<file path="config.mk">
export PLATFORM = ihp-sg13g2
export DESIGN_NAME = ccd_pixel_packer_flat
export DESIGN_NICKNAME = d
export VERILOG_FILES = /design/src/rtl/ccd_pixel_packer_if.sv /design/src/rtl/ccd_pixel_packer.sv /design/src/flat_wrapper.sv
export SDC_FILE = /design/constraint.sdc
export NUM_CORES = 1
export LEC_CHECK = 0
export ABC_AREA = 0
export BUFFER_PORTS_ARGS = -buffer_cell sg13g2_buf_2
export CAP_MARGIN = 20
export CORE_MARGIN = 17
export CORE_UTILIZATION = 35
export CTS_BUF_LIST = sg13g2_buf_16
export DETAILED_ROUTE_END_ITERATION = 8
export GPL_ROUTABILITY_DRIVEN = 1
export PLACE_DENSITY_LB_ADDON = 0.1
export SETUP_SLACK_MARGIN = 0.05
export SLEW_MARGIN = 20
export SYNTH_ARGS = -nofsm -noshare
export SYNTH_HDL_FRONTEND = slang
export SYNTH_SLANG_ARGS = --single-unit
</file>
<file path="constraint.sdc">
create_clock -name clk -period 5.85 [get_ports clk]
set_input_delay 0.2925 -clock clk [delete_from_list [all_inputs] [get_ports clk]]
set_output_delay 0.2925 -clock clk [all_outputs]
set_load 0.05 [all_outputs]
</file>
<file path="src/rtl/ccd_pixel_packer_if.sv">
// Byte-side handshake between the CCD sampler, the pixel packer and the TX FIFO write port.
interface ccd_pixel_packer_if;
  logic       frame_start;
  logic       byte_valid;
  logic [7:0] byte_in;
  logic       wfull;
  logic [7:0] wdata;
  logic       winc;
  logic       busy;
  logic       overflow;

  modport master (
    output frame_start, byte_valid, byte_in, wfull,
    input  wdata, winc, busy, overflow
  );

  modport slave (
    input  frame_start, byte_valid, byte_in, wfull,
    output wdata, winc, busy, overflow
  );
endinterface

</file>
<file path="src/rtl/ccd_pixel_packer.sv">
// Pairs AD9826 bytes into 16-bit pixels, buffers them, and frames them into a
// header/line-numbered byte stream for the TX FIFO write port.
module ccd_pixel_packer #(
  parameter int PIXELS_PER_LINE = 800,
  parameter int LINES_PER_FRAME = 520,
  parameter int BUF_LOG2        = 4
) (
  input  logic              clk,
  input  logic              rst,
  ccd_pixel_packer_if.slave bus
);
  localparam int          DEPTH     = 1 << BUF_LOG2;
  localparam logic [15:0] PIX_LAST  = 16'(PIXELS_PER_LINE - 1);
  localparam logic [15:0] LINE_LAST = 16'(LINES_PER_FRAME - 1);
  localparam logic [16:0] LINES     = 17'(LINES_PER_FRAME);

  typedef enum logic [2:0] {
    IDLE, FHDR, LHDR, LNUM_HI, LNUM_LO, PIX_HI, PIX_LO, FEND
  } state_t;

  // The input line tag lets the output side notice a line cut short by drops.
  typedef struct packed {
    logic        eol;
    logic [15:0] line;
    logic [15:0] data;
  } entry_t;

  state_t            r_state;
  entry_t            r_mem [DEPTH];
  logic [BUF_LOG2:0] r_wptr;
  logic [BUF_LOG2:0] r_rptr;
  logic              r_phase;
  logic [7:0]        r_hi;
  logic [15:0]       r_in_pix;
  logic [16:0]       r_in_line;
  logic [15:0]       r_out_line;
  logic              r_busy;
  logic              r_overflow;

  entry_t     w_head;
  logic       w_empty;
  logic       w_full;
  logic       w_head_ok;
  logic       w_line_cut;
  logic       w_last_line;
  logic       w_in_done;
  logic       w_accept;
  logic       w_push_req;
  logic       w_push;
  logic       w_drop;
  logic       w_pop;
  logic       w_emit;
  logic       w_winc;
  logic [7:0] w_wdata;

  assign w_empty     = (r_wptr == r_rptr);
  assign w_full      = (r_wptr[BUF_LOG2] != r_rptr[BUF_LOG2]) &&
                       (r_wptr[BUF_LOG2-1:0] == r_rptr[BUF_LOG2-1:0]);
  assign w_head      = r_mem[r_rptr[BUF_LOG2-1:0]];
  assign w_head_ok   = !w_empty && (w_head.line == r_out_line);
  assign w_line_cut  = w_empty ? (r_in_line > {1'b0, r_out_line})
                               : (w_head.line != r_out_line);
  assign w_last_line = (r_out_line == LINE_LAST);
  assign w_in_done   = (r_in_line == LINES);
  assign w_accept    = bus.byte_valid && r_busy && !w_in_done && !bus.frame_start;
  assign w_push_req  = w_accept && r_phase;
  assign w_winc      = w_emit && !bus.wfull;
  assign w_pop       = w_winc && (r_state == PIX_LO);
  // A same-cycle pop frees the slot, so a push into a full buffer still lands.
  assign w_push      = w_push_req && (!w_full || w_pop);
  assign w_drop      = w_push_req && !w_push;

  // NOTE: every always_comb output gets a default first so no path infers a latch.
  always_comb begin
    w_emit  = 1'b0;
    w_wdata = 8'h00;
    case (r_state)
      FHDR:    begin w_emit = 1'b1; w_wdata = 8'hF5;              end
      LHDR:    begin w_emit = 1'b1; w_wdata = 8'hA5;              end
      LNUM_HI: begin w_emit = 1'b1; w_wdata = r_out_line[15:8];   end
      LNUM_LO: begin w_emit = 1'b1; w_wdata = r_out_line[7:0];    end
      PIX_HI:  begin
        w_emit  = w_head_ok;
        w_wdata = w_head_ok ? w_head.data[15:8] : 8'h00;
      end
      PIX_LO:  begin
        w_emit  = w_head_ok;
        w_wdata = w_head_ok ? w_head.data[7:0] : 8'h00;
      end
      FEND:    begin w_emit = 1'b1; w_wdata = 8'hFE;              end
      default: ;
    endcase
  end

  assign bus.winc     = w_winc;
  assign bus.wdata    = w_wdata;
  assign bus.busy     = r_busy;
  assign bus.overflow = r_overflow;

  // NOTE: the storage array has no reset; the pointers alone define what is valid.
  always_ff @(posedge clk) begin
    if (w_push) begin
      r_mem[r_wptr[BUF_LOG2-1:0]] <= '{eol:  (r_in_pix == PIX_LAST),
                                       line: r_in_line[15:0],
                                       data: {r_hi, bus.byte_in}};
    end
  end

  // NOTE: all state below updates with non-blocking assignments so every read sees pre-edge values.
  always_ff @(posedge clk) begin
    if (rst) begin
      r_state    <= IDLE;
      r_wptr     <= '0;
      r_rptr     <= '0;
      r_phase    <= 1'b0;
      r_hi       <= 8'h00;
      r_in_pix   <= '0;
      r_in_line  <= '0;
      r_out_line <= '0;
      r_busy     <= 1'b0;
      r_overflow <= 1'b0;
    end else if (bus.frame_start) begin
      r_state    <= FHDR;
      r_wptr     <= '0;
      r_rptr     <= '0;
      r_phase    <= 1'b0;
      r_in_pix   <= '0;
      r_in_line  <= '0;
      r_out_line <= '0;
      r_busy     <= 1'b1;
      r_overflow <= 1'b0;
    end else begin
      if (w_accept) begin
        r_phase <= !r_phase;
        if (!r_phase) begin
          r_hi <= bus.byte_in;
        end else if (r_in_pix == PIX_LAST) begin
          r_in_pix  <= '0;
          r_in_line <= r_in_line + 17'd1;
        end else begin
          r_in_pix <= r_in_pix + 16'd1;
        end
      end
      if (w_push) r_wptr <= r_wptr + 1'b1;
      if (w_pop)  r_rptr <= r_rptr + 1'b1;
      if (w_drop) r_overflow <= 1'b1;

      case (r_state)
        FHDR:    if (w_winc) r_state <= LHDR;
        LHDR:    if (w_winc) r_state <= LNUM_HI;
        LNUM_HI: if (w_winc) r_state <= LNUM_LO;
        LNUM_LO: if (w_winc) r_state <= PIX_HI;
        PIX_HI: begin
          if (w_winc) begin
            r_state <= PIX_LO;
          end else if (w_line_cut) begin
            // Remaining pixels of this line were dropped; close it at the input boundary.
            if (w_last_line) begin
              r_state <= FEND;
            end else begin
              r_state    <= LHDR;
              r_out_line <= r_out_line + 16'd1;
            end
          end
        end
        PIX_LO: begin
          if (w_winc) begin
            if (!w_head.eol) begin
              r_state <= PIX_HI;
            end else if (w_last_line) begin
              r_state <= FEND;
            end else begin
              r_state    <= LHDR;
              r_out_line <= r_out_line + 16'd1;
            end
          end
        end
        FEND: begin
          if (w_winc) begin
            r_state <= IDLE;
            r_busy  <= 1'b0;
          end
        end
        default: r_state <= IDLE;
      endcase
    end
  end
endmodule

</file>
<file path="src/flat_wrapper.sv">
// flat-port wrapper written by rule: the top's interface ports become plain ports
module ccd_pixel_packer_flat 
#(
  parameter int PIXELS_PER_LINE = 800,
  parameter int LINES_PER_FRAME = 520,
  parameter int BUF_LOG2        = 4
)
  (clk, rst, bus_frame_start, bus_byte_valid, bus_byte_in, bus_wfull, bus_wdata, bus_winc, bus_busy, bus_overflow);
  ccd_pixel_packer_if bus_i ();
  input  logic clk;
  input  logic rst;
  input wire logic [$bits(bus_i.frame_start)-1:0] bus_frame_start;
  input wire logic [$bits(bus_i.byte_valid)-1:0] bus_byte_valid;
  input wire logic [$bits(bus_i.byte_in)-1:0] bus_byte_in;
  input wire logic [$bits(bus_i.wfull)-1:0] bus_wfull;
  output wire logic [$bits(bus_i.wdata)-1:0] bus_wdata;
  output wire logic [$bits(bus_i.winc)-1:0] bus_winc;
  output wire logic [$bits(bus_i.busy)-1:0] bus_busy;
  output wire logic [$bits(bus_i.overflow)-1:0] bus_overflow;
  assign bus_i.frame_start = bus_frame_start;
  assign bus_i.byte_valid = bus_byte_valid;
  assign bus_i.byte_in = bus_byte_in;
  assign bus_i.wfull = bus_wfull;
  assign bus_wdata = bus_i.wdata;
  assign bus_winc = bus_i.winc;
  assign bus_busy = bus_i.busy;
  assign bus_overflow = bus_i.overflow;
  ccd_pixel_packer #(.PIXELS_PER_LINE(PIXELS_PER_LINE), .LINES_PER_FRAME(LINES_PER_FRAME), .BUF_LOG2(BUF_LOG2)) u_core (.clk(clk), .rst(rst), .bus(bus_i));
endmodule
</file>
======== After elaboration in Yosys (flattened, before gate mapping) ========
Memories as Yosys holds them, arrays and structs flattened. A register that Yosys moved wholly into a read port is not among the register bits.
Index checks and enable logic that the tools add are counted.
word-level totals
  bits in writable memories ............... 528
  bits of input ports ..................... 13
  output and inout bits ................... 11
  bits in registers ....................... 73
  memories kept ........................... 1
memory list
  name          depth  width  rd ports  clocked after memory_dff  wr ports  line                    source
  u_core.r_mem  16     33     1         1                         1         ccd_pixel_packer.sv:29  entry_t r_mem [DEPTH];
operators by class
  eq/ne operators ......................... 32
  $add $sub $neg .......................... 5
  reduce and logical (&&, ||, !) cells .... 31
  order comparisons ....................... 1
  mux-type cells .......................... 31
  bitwise operators ....................... 2
operators with widths
  kind                   count
  $mux 16                6
  $pmux 8 s7             1
  $add 16x1->16 const B  2
  $eq 16x10->1 const B   2
  $pmux 16 s2            1
  $mux 3                 10
  $pmux 3 s7             1
  $ne 3x2->1 const B     6
  $add 17x1->17 const B  1
  $eq 17x10->1 const B   1
  $gt 17x16->1           1
  $eq 16x16->1           1
  $mux 8                 2
  $ne 16x16->1           1
  $ne 2x1->1 const B     8
  $reduce_and 7->1       2
  $eq 3x3->1 const B     4
  $add 5x1->5 const B    2
  $logic_and 1x1->1      10
  $mux 4                 2
  $logic_not 1->1        7
  $mux 1                 7
  $eq 3x2->1 const B     2
  $reduce_and 3->1       2
  other kinds (15)       20

======== Logic depth before layout (Yosys ltp) ========
Gate-level depths: netlist of run 1.
  depth in word-level cells ............... 10
  gate-level depth with buffers ........... 17
  gate-level depth less buffers ........... 10

======== Worst setup path after synthesis of run 1 ========
OpenSTA, ideal clock, no wires.
  path type ............................... flip-flop to output port
  from .................................... register with a tool-made name
  to ...................................... output port bus_wdata[0]
  path slack .............................. 3.276 ns
  data required time ...................... 5.558 ns
  arrival time ............................ 2.281 ns
  cell stages (with the launch flop) ...... 16
  path buffers ............................ 6
  cell sequence ........................... dfrbpq_1 -> buf_16 -> buf_8 -> buf_8 -> mux4_1 -> mux2_1 -> mux2_1 -> or2_1 -> a221oi_1 -> and4_1 -> buf_1 -> and2_1 -> buf_1 -> nand2_1 -> buf_1 -> o21ai_1
RTL lines
  item           line                source
  end, declared  flat_wrapper.sv:16  output wire logic [$bits(bus_i.wdata)-1:0] bus_wdata;

==> impl_metrics.toml, run 1 <==
[power_and_ir_drop]
powerDensity_mw_per_mm2 = 152
p_leak_uw = 6.04
vdd_ir_drop_max_v = 0.00195
total_power_uw = 9450

[timing]
slew_viol_final = 0
worst_slew_pin_slew_ns = 1.22
report.final.hold_viol_count = 0
relSlewSlack = 0.515
finalHoldWorstSlack_ns = 0.157
grt_setup_unrepaired = "no"
drv_fanout = 1
setup_violations = 0
fmax_ghz = 0.218
post-route-min-period_ns = 4.59
fin_worst_skew_ns = 0.0130
fin_tns_setup_ns = 0
finalCritPeriodShare = 0.784

[drt]
dr_total_vias = 17760
antenna_left = 0
dr.pass1.iters = 5
wire_per_inst_um = 38.8
drt_iter0_drc = 711
drc_errors = 0
wirelength_mm = 112
via_per_inst = 6.17

[synth]
synthCells = 2164
synth_area_mm2 = 0.0543
ys_seq_elements = 605
synth_xor_area_frac = 0.0214
yosysWarnings = 1
synth.area.mux_share = 0.297
synth_comb_area_leader = "multiplexers"
synth_compound_area_frac = 0.0249
ys_types = 35
synth_seq_area_share = 0.546
syn_avg_cell_area_um2 = 25.1
synth_flop_cell = "dfrbpq_1"
synth-simple-area-share = 0.0532

[final_layout]
filler_cell_count = 8890
fin_nets = 2890
layout_common_cells = "dfrbpq_1, tiehi, mux2_1"
fin_area_mm2 = 0.0622
diodes = 0
finalNonFillerCells = 2880
syn_to_final_growth_pct = 14.6
drive_gt1_frac = 0.0517

[grt]
first_global_vias = 19461
grt-ovfl-total = 0
grt_pass1_wl_mm = 162
grt_usage = 0.0791
grt_max_degree = 17
antenna_found_initial = 0

[clock_tree]
clk_latency_ns = 0.34
clockBufferDepth = 3
root_buffer = "buf_16"
postCtsSetupRepairBufs = 0
clk_pin_slew_worst_paths_ns = 0.03
hold_buffers = 0
h-tree-depth = 4
cts_tree = "built"
clock-sinks = 605
postCtsResizedCells = 0
cts_made_buffers = 93

[floorplan]
die_w_um = 428
start_util = 0.355
rows = 103
io_pins = 24
design.die.area_mm2 = 0.183
tap_cells = 0
dieHeight_um = 428
coreArea_mm2 = 0.153

[placed_design]
gp_congestion = 0.462
placed_area_mm2 = 0.0578
dp.cells = 2782
hpwl_mm = 82.2
place.port_buffers = 23

[worst_setup_path]
cp_max_fo = 8
cp_cell_sequence = "buf_1, buf_1, mux4_1, and3_1, a221oi_1, nand2_2, a221oi_1, nand4_1, o21ai_1, nand3b_1, nor4_2, buf_2, mux2_1"
arrival_ns = 4.80
required_ns = 6.06
critPathMaxStageDelay_ns = 0.95
endpoint_kind = "flop"
critPathKind = "reg2reg"
critPathSlowestCell = "nor4_2"
startpoint_type = "flop"

[min_path]
hp-class = "in2reg"

[run_status]
failed_checks = "max-fanout violations"
status = "finished, violations left"

[flow_run]
drv_cap = 0
-- through the flow --
stage / setup slack (ns) / utilization
after global placement: 1.19 / 0.378
final: 1.26 / 0.407
after CTS: 1.18 / 0.407
after floorplan: 3.28 / -
after detailed placement: 1.19 / 0.378
after global routing: 0.862 / 0.407
-- where the power goes --
| group | internal [uW] | switching, uW |
|---|---|---|
| Clock | 2410 | 1280 |
| Combinational | 26.6 | 109 |
| Sequential | 5610 | 4.21 |
| Total | 8050 | 1390 |
-- cells in the mapped netlist, types with 3 or more instances --
master / instances / share of area
dfrbpq_1: 605 / 0.55
mux2_1: 589 / 0.20
buf_1: 166 / 0.022
mux4_1: 142 / 0.10
nor2_1: 82 / 0.011
o21ai_1: 59 / 0.0099
nand2_1: 52 / 0.0070
xnor2_1: 50 / 0.013
a21oi_1: 47 / 0.0079
buf_8: 38 / 0.017
buf_2: 31 / 0.0052
xor2_1: 30 / 0.0080
inv_1: 29 / 0.0029
buf_4: 25 / 0.0067
nand3_1: 25 / 0.0042
nor3_1: 23 / 0.0038
nand4_1: 19 / 0.0038
nor4_1: 18 / 0.0036
a22oi_1: 17 / 0.0034
nor2b_1: 15 / 0.0025
nand2b_1: 14 / 0.0023
and3_1: 13 / 0.0030
or2_1: 13 / 0.0022
and2_1: 12 / 0.0020
a221oi_1: 9 / 0.0024
or3_1: 9 / 0.0021
a21o_1: 6 / 0.0014
buf_16: 5 / 0.0042
nand3b_1: 5 / 0.0012
or4_1: 5 / 0.0013
nor3_2: 4 / 0.0012
nor4_2: 3 / 0.0012
-- kinds of logic after synthesis --
| family | count (synthesis) |
|---|---|
| AND/OR/NAND/NOR | 315 |
| AO/OA/AOI/OAI | 138 |
| other | 1 |
| buffers and inverters | 294 |
| multiplexers | 731 |
| XOR/XNOR | 80 |
| flip-flops | 605 |
-- worst max-delay path: cells and delay by family (launching register included) --
family	cells	cell delay, ns
compound gates	3	0.62
flops	1	0.36
simple gates	5	1.83
mux	2	0.56
buf+inv	3	1.06
-- final cells by class --
cell class | count | area (um2) | share of cell area
Sequential cell | 605 | 29600 | 0.476
Multi-Input combinational cell | 1264 | 21500 | 0.346
Clock buffer | 97 | 4400 | 0.0707
Tie cell | 605 | 4390 | 0.0706
Timing Repair Buffer | 279 | 2120 | 0.0341
Inverter | 29 | 158 | 0.00254
Clock inverter | 1 | 10.9 | 0.000175
-- path summary, 6_finish.rpt --
kind,slack (ns),startpoint,to,depth (start not counted)
worst max register to register,1.26,flop,u_core.r_mem[2][2],13
worst min register to register,0.31,u_core.r_mem[11][30],u_core.r_mem[11][30],1
worst max-delay path,1.26,flop,u_core.r_mem[2][2],13
worst min-delay path,0.16,rst,u_core.bus.busy,2
-- routing by layer --
layer / GRT usage / vias to the layer above / wire length, um
Metal3: 0.138 / 204 / 53200
Metal5: 0 / - / 50
Metal1: - / 9237 / -
Metal2: 0.182 / 8309 / 57200
Metal4: 0.000410 / 10 / 1300
-- registers in the layout (all words and copies together) (netlist names), named ones only --
| register | cells |
|---|---|
| u_core.r_in_pix | 16 |
| u_core.r_out_line | 16 |
| u_core.r_in_line | 17 |
| u_core.r_state | 3 |
| u_core.r_rptr | 5 |
| u_core.r_hi | 8 |
| u_core.bus.busy | 1 |
| u_core.bus.overflow | 1 |
| u_core.r_mem | 528 |
| u_core.r_phase | 1 |
| u_core.r_wptr | 5 |
Power figures use the tool's default switching activity.
==> run 2, diff against run 1 <==
Settings changed: ABC_AREA 0 to 1.
Clock period 5.85 ns to 4.4 ns, I/O delays scaled along.
==> run 2 against run 1 <==
  * The run still ends with max-fanout violations unresolved
  * Sequential share of layout area is 4.7 points lower
  * Synthesized cell count is 93% higher
  * Hold slack worse by 0.066 ns
  * Non-clock buffer count is 284 higher
  * Cell area is 11% higher
  * Sequential power is 32% higher
  * Via count is 62% higher
  * Critical path type unchanged
  * Highest routed layer unchanged
==> impl_metrics.toml, run 2 <==
[worst_setup_path]
required_ns = 4.63
critPathSlowestCell = "nand2_1"
path_common_cell = "nand2_1"
critPathMaxStageDelay_ns = 0.53
endpoint_kind = "flop"
critPathKind = "reg2reg"
arrival_ns = 4.19
cp_cell_sequence = "inv_2, buf_1, nand3_1, a21oi_1, nor2_1, nand2_1, nand2_1, nor2_1, nand2_1, nor2b_1, nand3_1, nand2_2, nand3_1, nand2_2, nand2_2, buf_1, nor3_2, nand2_1, buf_1, nand2_1, nand2_1"
startpoint_type = "flop"
cp_max_fo = 8

[power_and_ir_drop]
pwr-share-clk = 0.394
p_leak_uw = 6.80
power_frac_seq = 0.589
vdd_ir_drop_max_v = 0.0129
cellInternalPower_uw = 10700
powerDensity_mw_per_mm2 = 183
switchingPower_uw = 1940
switching_share = 0.154
pwr-share-comb = 0.017

[floorplan]
dieHeight_um = 454
coreArea_mm2 = 0.174
die_w_um = 454
rows = 110
tap_cells = 0
io_pins = 24
design.die.area_mm2 = 0.206
start_util = 0.354

[timing]
post-route-min-period_ns = 3.97
grt_setup_unrepaired = "yes"
relSlewSlack = 0.633
slew_viol_final = 0
worst_slew_pin_slew_ns = 0.921
finalCritPeriodShare = 0.901
drv_fanout = 1
fmax_ghz = 0.252
setup_violations = 0
fin_worst_skew_ns = 0.00922
report.final.hold_viol_count = 0
fin_tns_setup_ns = 0

[synth]
yosysWarnings = 1
yosysTopAreaCell = "dfrbpq_1"
ys_types = 34
yosysMostFrequentCell = "nand2_1"
synth.area.top_cells = "dfrbpq_1, nand2_1, nand3_1"
synth_top_area_frac = 0.481
synth_area_mm2 = 0.0617
ys_seq_elements = 605
synth_flop_cell = "dfrbpq_1"
synthCells = 4187
synth_common_cells = "nand2_1, nand3_1, dfrbpq_1, o21ai_1, inv_1"
synth_seq_area_share = 0.481
syn_avg_cell_area_um2 = 14.7

[grt]
first_global_vias = 29694
antenna_found_initial = 0
gr-usage-metal4 = 0.000281
top_usage_layer = "Metal2"
grt_usage = 0.100
use_metal3 = 0.178
use_metal2 = 0.226
grt-ovfl-total = 0
grt_max_degree = 17
grt_pass1_wl_mm = 235

[placed_design]
place.port_buffers = 23
gp_congestion = 0.465
hpwl_mm = 122

[clock_tree]
cts_tree = "built"
root_buffer = "buf_16"
cts_made_buffers = 93
clk_pin_slew_worst_paths_ns = 0.02
clk_latency_ns = 0.35
clockBufferDepth = 3
clock-sinks = 605
h-tree-depth = 4

[run_status]
status = "finished, violations left"
failed_checks = "max-fanout violations"

[drt]
via_per_inst = 5.69
dr_total_vias = 28693
wirelength_mm = 162
drt_iter0_drc = 1553
antenna_left = 0
wire_per_inst_um = 32.0
dr.pass1.iters = 5
drc_errors = 0

[min_path]
hp-class = "in2reg"

[final_layout]
fin_nets = 5052
diodes = 0
layout_common_cells = "nand2_1, nand3_1, dfrbpq_1, tiehi, buf_1"
largest_register_ffs = 528
drive_gt1_frac = 0.0553
syn_to_final_growth_pct = 11.8
final_common_cell = "nand2_1"
final_core_util = 0.396
filler_cell_count = 11279

[flow_run]
drv_cap = 0
[run 2: cell type report]
cell class / instances / area [um2] / area share
clock buffer: 97 / 4400 / 0.0638
multi-input combinational: 2933 / 24800 / 0.360
inverter: 238 / 1340 / 0.0194
sequential: 605 / 29600 / 0.430
timing repair buffer: 563 / 4380 / 0.0635
clock inverter: 1 / 10.9 / 0.000158
tie: 605 / 4390 / 0.0637
[run 2: worst paths after layout]
check,startpoint,endpoint,slack (ns),cells after the start
min,bus_byte_in[1],u_core.r_mem[3][1],0.09,3
min reg2reg,u_core.r_mem[9][9],u_core.r_mem[9][9],0.28,2
max reg2reg,flop,u_core.r_mem[0][22],0.43,21
max,flop,u_core.r_mem[0][22],0.43,21
[run 2: what timing repair did]
action | CTS | global route
endpoints found under the hold margin | 8 | 0
setup buffers | 0 | 0
resized for setup | 0 | 1
setup endpoints to repair | 0 | 3
hold buffers | 5 | 0
[run 2: kinds of logic (layout without fill, tap and decap cells)]
family / count (synthesis) / after routing / synth area share
xor+xnor: 24 / 24 / 0.00565
buf+inv: 648 / 899 / 0.117
flops: 605 / 605 / 0.481
simple gates: 2472 / 2472 / 0.329
mux: 9 / 9 / 0.00265
other cells: 1 / 605 / 0.000118
compound gates: 428 / 428 / 0.0649
[run 2: power groups by stage]
stage / combinational, uW / clock [uW] / sequential, uW
after floorplan: 158 / 0 / 7500
after global placement: 207 / 0 / 7500
after detailed placement: 207 / 0 / 7500
after CTS: 210 / 5020 / 7440
after global routing: 244 / 5220 / 7440
final: 217 / 4970 / 7440
[run 2: routing by layer]
metal / routed length [um] / up-vias
Metal1: - / 15131
Metal3: 78500 / 434
Metal2: 79700 / 13126
Metal4: 3260 / 2
Metal5: 12 / -
[run 2: metrics by stage]
stage | instances | hold slack [ns] | setup WS (ns) | total power (uW) | cell area [um2]
2_1_floorplan | 4791 | 0.263 | 2.14 | 7660 | 66100
3_3_place_gp | 4939 | 0.273 | 0.548 | 7710 | 64500
3_5_place_dp | 4939 | 0.276 | 0.477 | 7710 | 64500
4_1_cts | 5042 | 0.0167 | 0.468 | 12700 | 69000
5_1_grt | 5042 | 0.0189 | 0.0452 | 12900 | 69000
6_report | 5042 | 0.0902 | 0.434 | 12600 | 69000
[run 2: worst max-delay path, delay by kind of cell (launching register included)]
kind / cells / cell delay, ns
AND/OR/NAND/NOR: 16 / 2.23
buffers and inverters: 4 / 1.09
flip-flops: 1 / 0.35
AO/OA/AOI/OAI: 1 / 0.16
==> run 3, diff against run 2 <==
--- a/config.mk
+++ b/config.mk
@@ -14,5 +14,5 @@
 export DETAILED_ROUTE_END_ITERATION = 8
 export GPL_ROUTABILITY_DRIVEN = 1
-export PLACE_DENSITY_LB_ADDON = 0.1
+export PLACE_DENSITY = 0.58
 export SETUP_SLACK_MARGIN = 0.05
 export SLEW_MARGIN = 20
==> constraint.sdc (replaced) <==
create_clock -name clk -period 4.4 [get_ports clk]
set_input_delay 0.22 -clock clk [delete_from_list [all_inputs] [get_ports clk]]
set_output_delay 0.22 -clock clk [all_outputs]
set_load 0.01 [all_outputs]
==> run 3 against run 2 <==
  * The flow still finishes with violations (max-fanout violations)
  * Global-route usage is 0.91 points lower
  * Combinational power is 11% lower
  * Sequential share of layout area is 0.21 points higher
  * Routed wire length is 8.5% lower
  * Critical path depth is 3 higher
  * Highest routed layer unchanged
  * Sequential power hardly changed
  * Cell count is 0.48% lower
==> impl_metrics.toml, run 3 (synthesis results as in run 2) <==
[placed_design]
place.port_buffers = 23
hpwl_mm = 111
gp_congestion = 0.486

[grt]
gr-usage-metal4 = 0.00272
use_metal2 = 0.207
grt-ovfl-total = 0
use_metal3 = 0.159
antenna_found_initial = 0
top_usage_layer = "Metal2"
grt_pass1_wl_mm = 219
grt_usage = 0.0911
first_global_vias = 29274
grt_max_degree = 17

[worst_setup_path]
path_common_cell = "buf_1"
startpoint_type = "flop"
arrival_ns = 4.34
critPathSlowestCell = "nand2_1"
cp_top_family = "simple AND/OR/NAND/NOR gates"
critPathMaxStageDelay_ns = 0.51
critPathKind = "reg2reg"
endpoint_kind = "flop"
worst-path-buf-inv = 7
cp_cell_sequence = "buf_1, buf_1, buf_1, buf_1, a21oi_1, o21ai_1, nand3_1, nand3_1, nand2_2, xnor2_1, nor2_1, nor2b_1, nand3_1, nand2_2, nand3_1, nand2_2, nand2_2, buf_1, nor3_2, nand2_1, buf_2, buf_2, nand2_1, nand2_1"
cp_max_fo = 8
required_ns = 4.63
r2r_setup_slack_ns = 0.28

[drt]
wl_metal3_mm = 70.4
wire_per_inst_um = 29.4
wl_metal4_mm = 5.18
dr.pass1.iters = 5
via_per_inst = 5.79
wirelength_mm = 148
dr_total_vias = 29044
metal2Wirelength_mm = 72.1
drt_iter0_drc = 1650
antenna_left = 0
drc_errors = 0

[min_path]
worstHoldStart = "bus_byte_in[0]"
hp-class = "in2reg"

[run_status]
status = "finished, violations left"
failed_checks = "max-fanout violations"

[clock_tree]
postCtsSetupRepairBufs = 0
h-tree-depth = 4
clock-sinks = 605
clk_pin_slew_worst_paths_ns = 0.03
clockBufferDepth = 3
root_buffer = "buf_16"
clk_latency_ns = 0.35
cts_tree = "built"
cts_made_buffers = 93

[floorplan]
rows = 110
start_util = 0.354
coreArea_mm2 = 0.174
die_w_um = 454
io_pins = 24
dieHeight_um = 454
tap_cells = 0
design.die.area_mm2 = 0.206

[final_layout]
final_common_cell = "nand2_1"
syn_to_final_growth_pct = 11.3
fin_nets = 5028
diodes = 0
drive_gt1_frac = 0.0490
filler_cell_count = 11182
layout_common_cells = "nand2_1, nand3_1, dfrbpq_1, tiehi, buf_1"
largest_register_ffs = 528

[power_and_ir_drop]
power_frac_seq = 0.592
switchingPower_uw = 1890
switching_share = 0.150
cellInternalPower_uw = 10700
pwr-share-clk = 0.393
p_leak_uw = 6.84
pwr-share-comb = 0.015
powerDensity_mw_per_mm2 = 183
vdd_ir_drop_max_v = 0.00982

[timing]
finalHoldWorstSlack_ns = 0.0741
slew_viol_final = 0
report.final.hold_viol_count = 0
worst_slew_pin_slew_ns = 0.606
drv_fanout = 1
post-route-min-period_ns = 4.12
fin_tns_setup_ns = 0
finalCritPeriodShare = 0.935
fin_worst_skew_ns = 0.0145
fmax_ghz = 0.243
relSlewSlack = 0.758
grt_setup_unrepaired = "yes"
setup_violations = 0

[flow_run]
drv_cap = 0
## run 3: cell count changes in the layout (fill, tap and decap cells not counted), sizes merged
| cell | delta |
|---|---|
| dlygate4sd3 | -1 |
| buf | -23 |
## run 3: worst register-to-register path, delay by kind of cell, from the launching register on
kind	cells	stage delay [ns]
simple gates	14	2.12
flops	1	0.29
xor+xnor	1	0.13
buf+inv	7	1.30
compound gates	2	0.15
## run 3: area by class of cell
class / count / area [um2] / share of cell area
sequential: 605 / 29600 / 0.432
multi-input combinational: 2933 / 24800 / 0.362
clock buffer: 97 / 4400 / 0.0641
tie: 605 / 4390 / 0.0640
timing repair buffer: 539 / 4040 / 0.0589
inverter: 238 / 1340 / 0.0195
clock inverter: 1 / 10.9 / 0.000159
## run 3: path summary, 6_finish.rpt
kind / cells past startpoint / end
setup / recovery: 24 / u_core.r_mem[8][7]
hold / removal: 3 / u_core.r_mem[6][0]
setup reg to reg: 24 / u_core.r_mem[8][7]
hold reg to reg: 2 / u_core.r_mem[3][0]
## run 3: power by group through the flow
stage / Sequential [uW] / Clock (uW) / Combinational [uW]
after floorplan: 7500 / 0 / 137
after global placement: 7510 / 0 / 182
after detailed placement: 7510 / 0 / 181
after CTS: 7440 / 4970 / 184
after global routing: 7440 / 5180 / 218
final: 7450 / 4940 / 193
## run 3: metal layers
layer	vias up	share of wire
Metal1	15071	-
Metal4	7	0.035
Metal3	691	0.48
Metal2	13275	0.49
Metal5	-	0.00023
## run 3: timing repair
item / in CTS / in global routing
hold buffers: 4 / 0
endpoints found under the setup margin: 0 / 15
gates resized for setup: 0 / 1
hold endpoints to repair: 6 / 0
## run 3: stage by stage
stage                     total power (uW)   util  instances  instance area, um2  setup slack, ns
after floorplan                       7640      -       4791               66100             2.14
after global placement                7690  0.368       4916               64200            0.401
after detailed placement              7690  0.368       4916               64200            0.374
after CTS                            12600  0.394       5018               68600            0.365
after global routing                 12800  0.394       5018               68600           0.0372
final                                12600  0.394       5018               68600            0.284
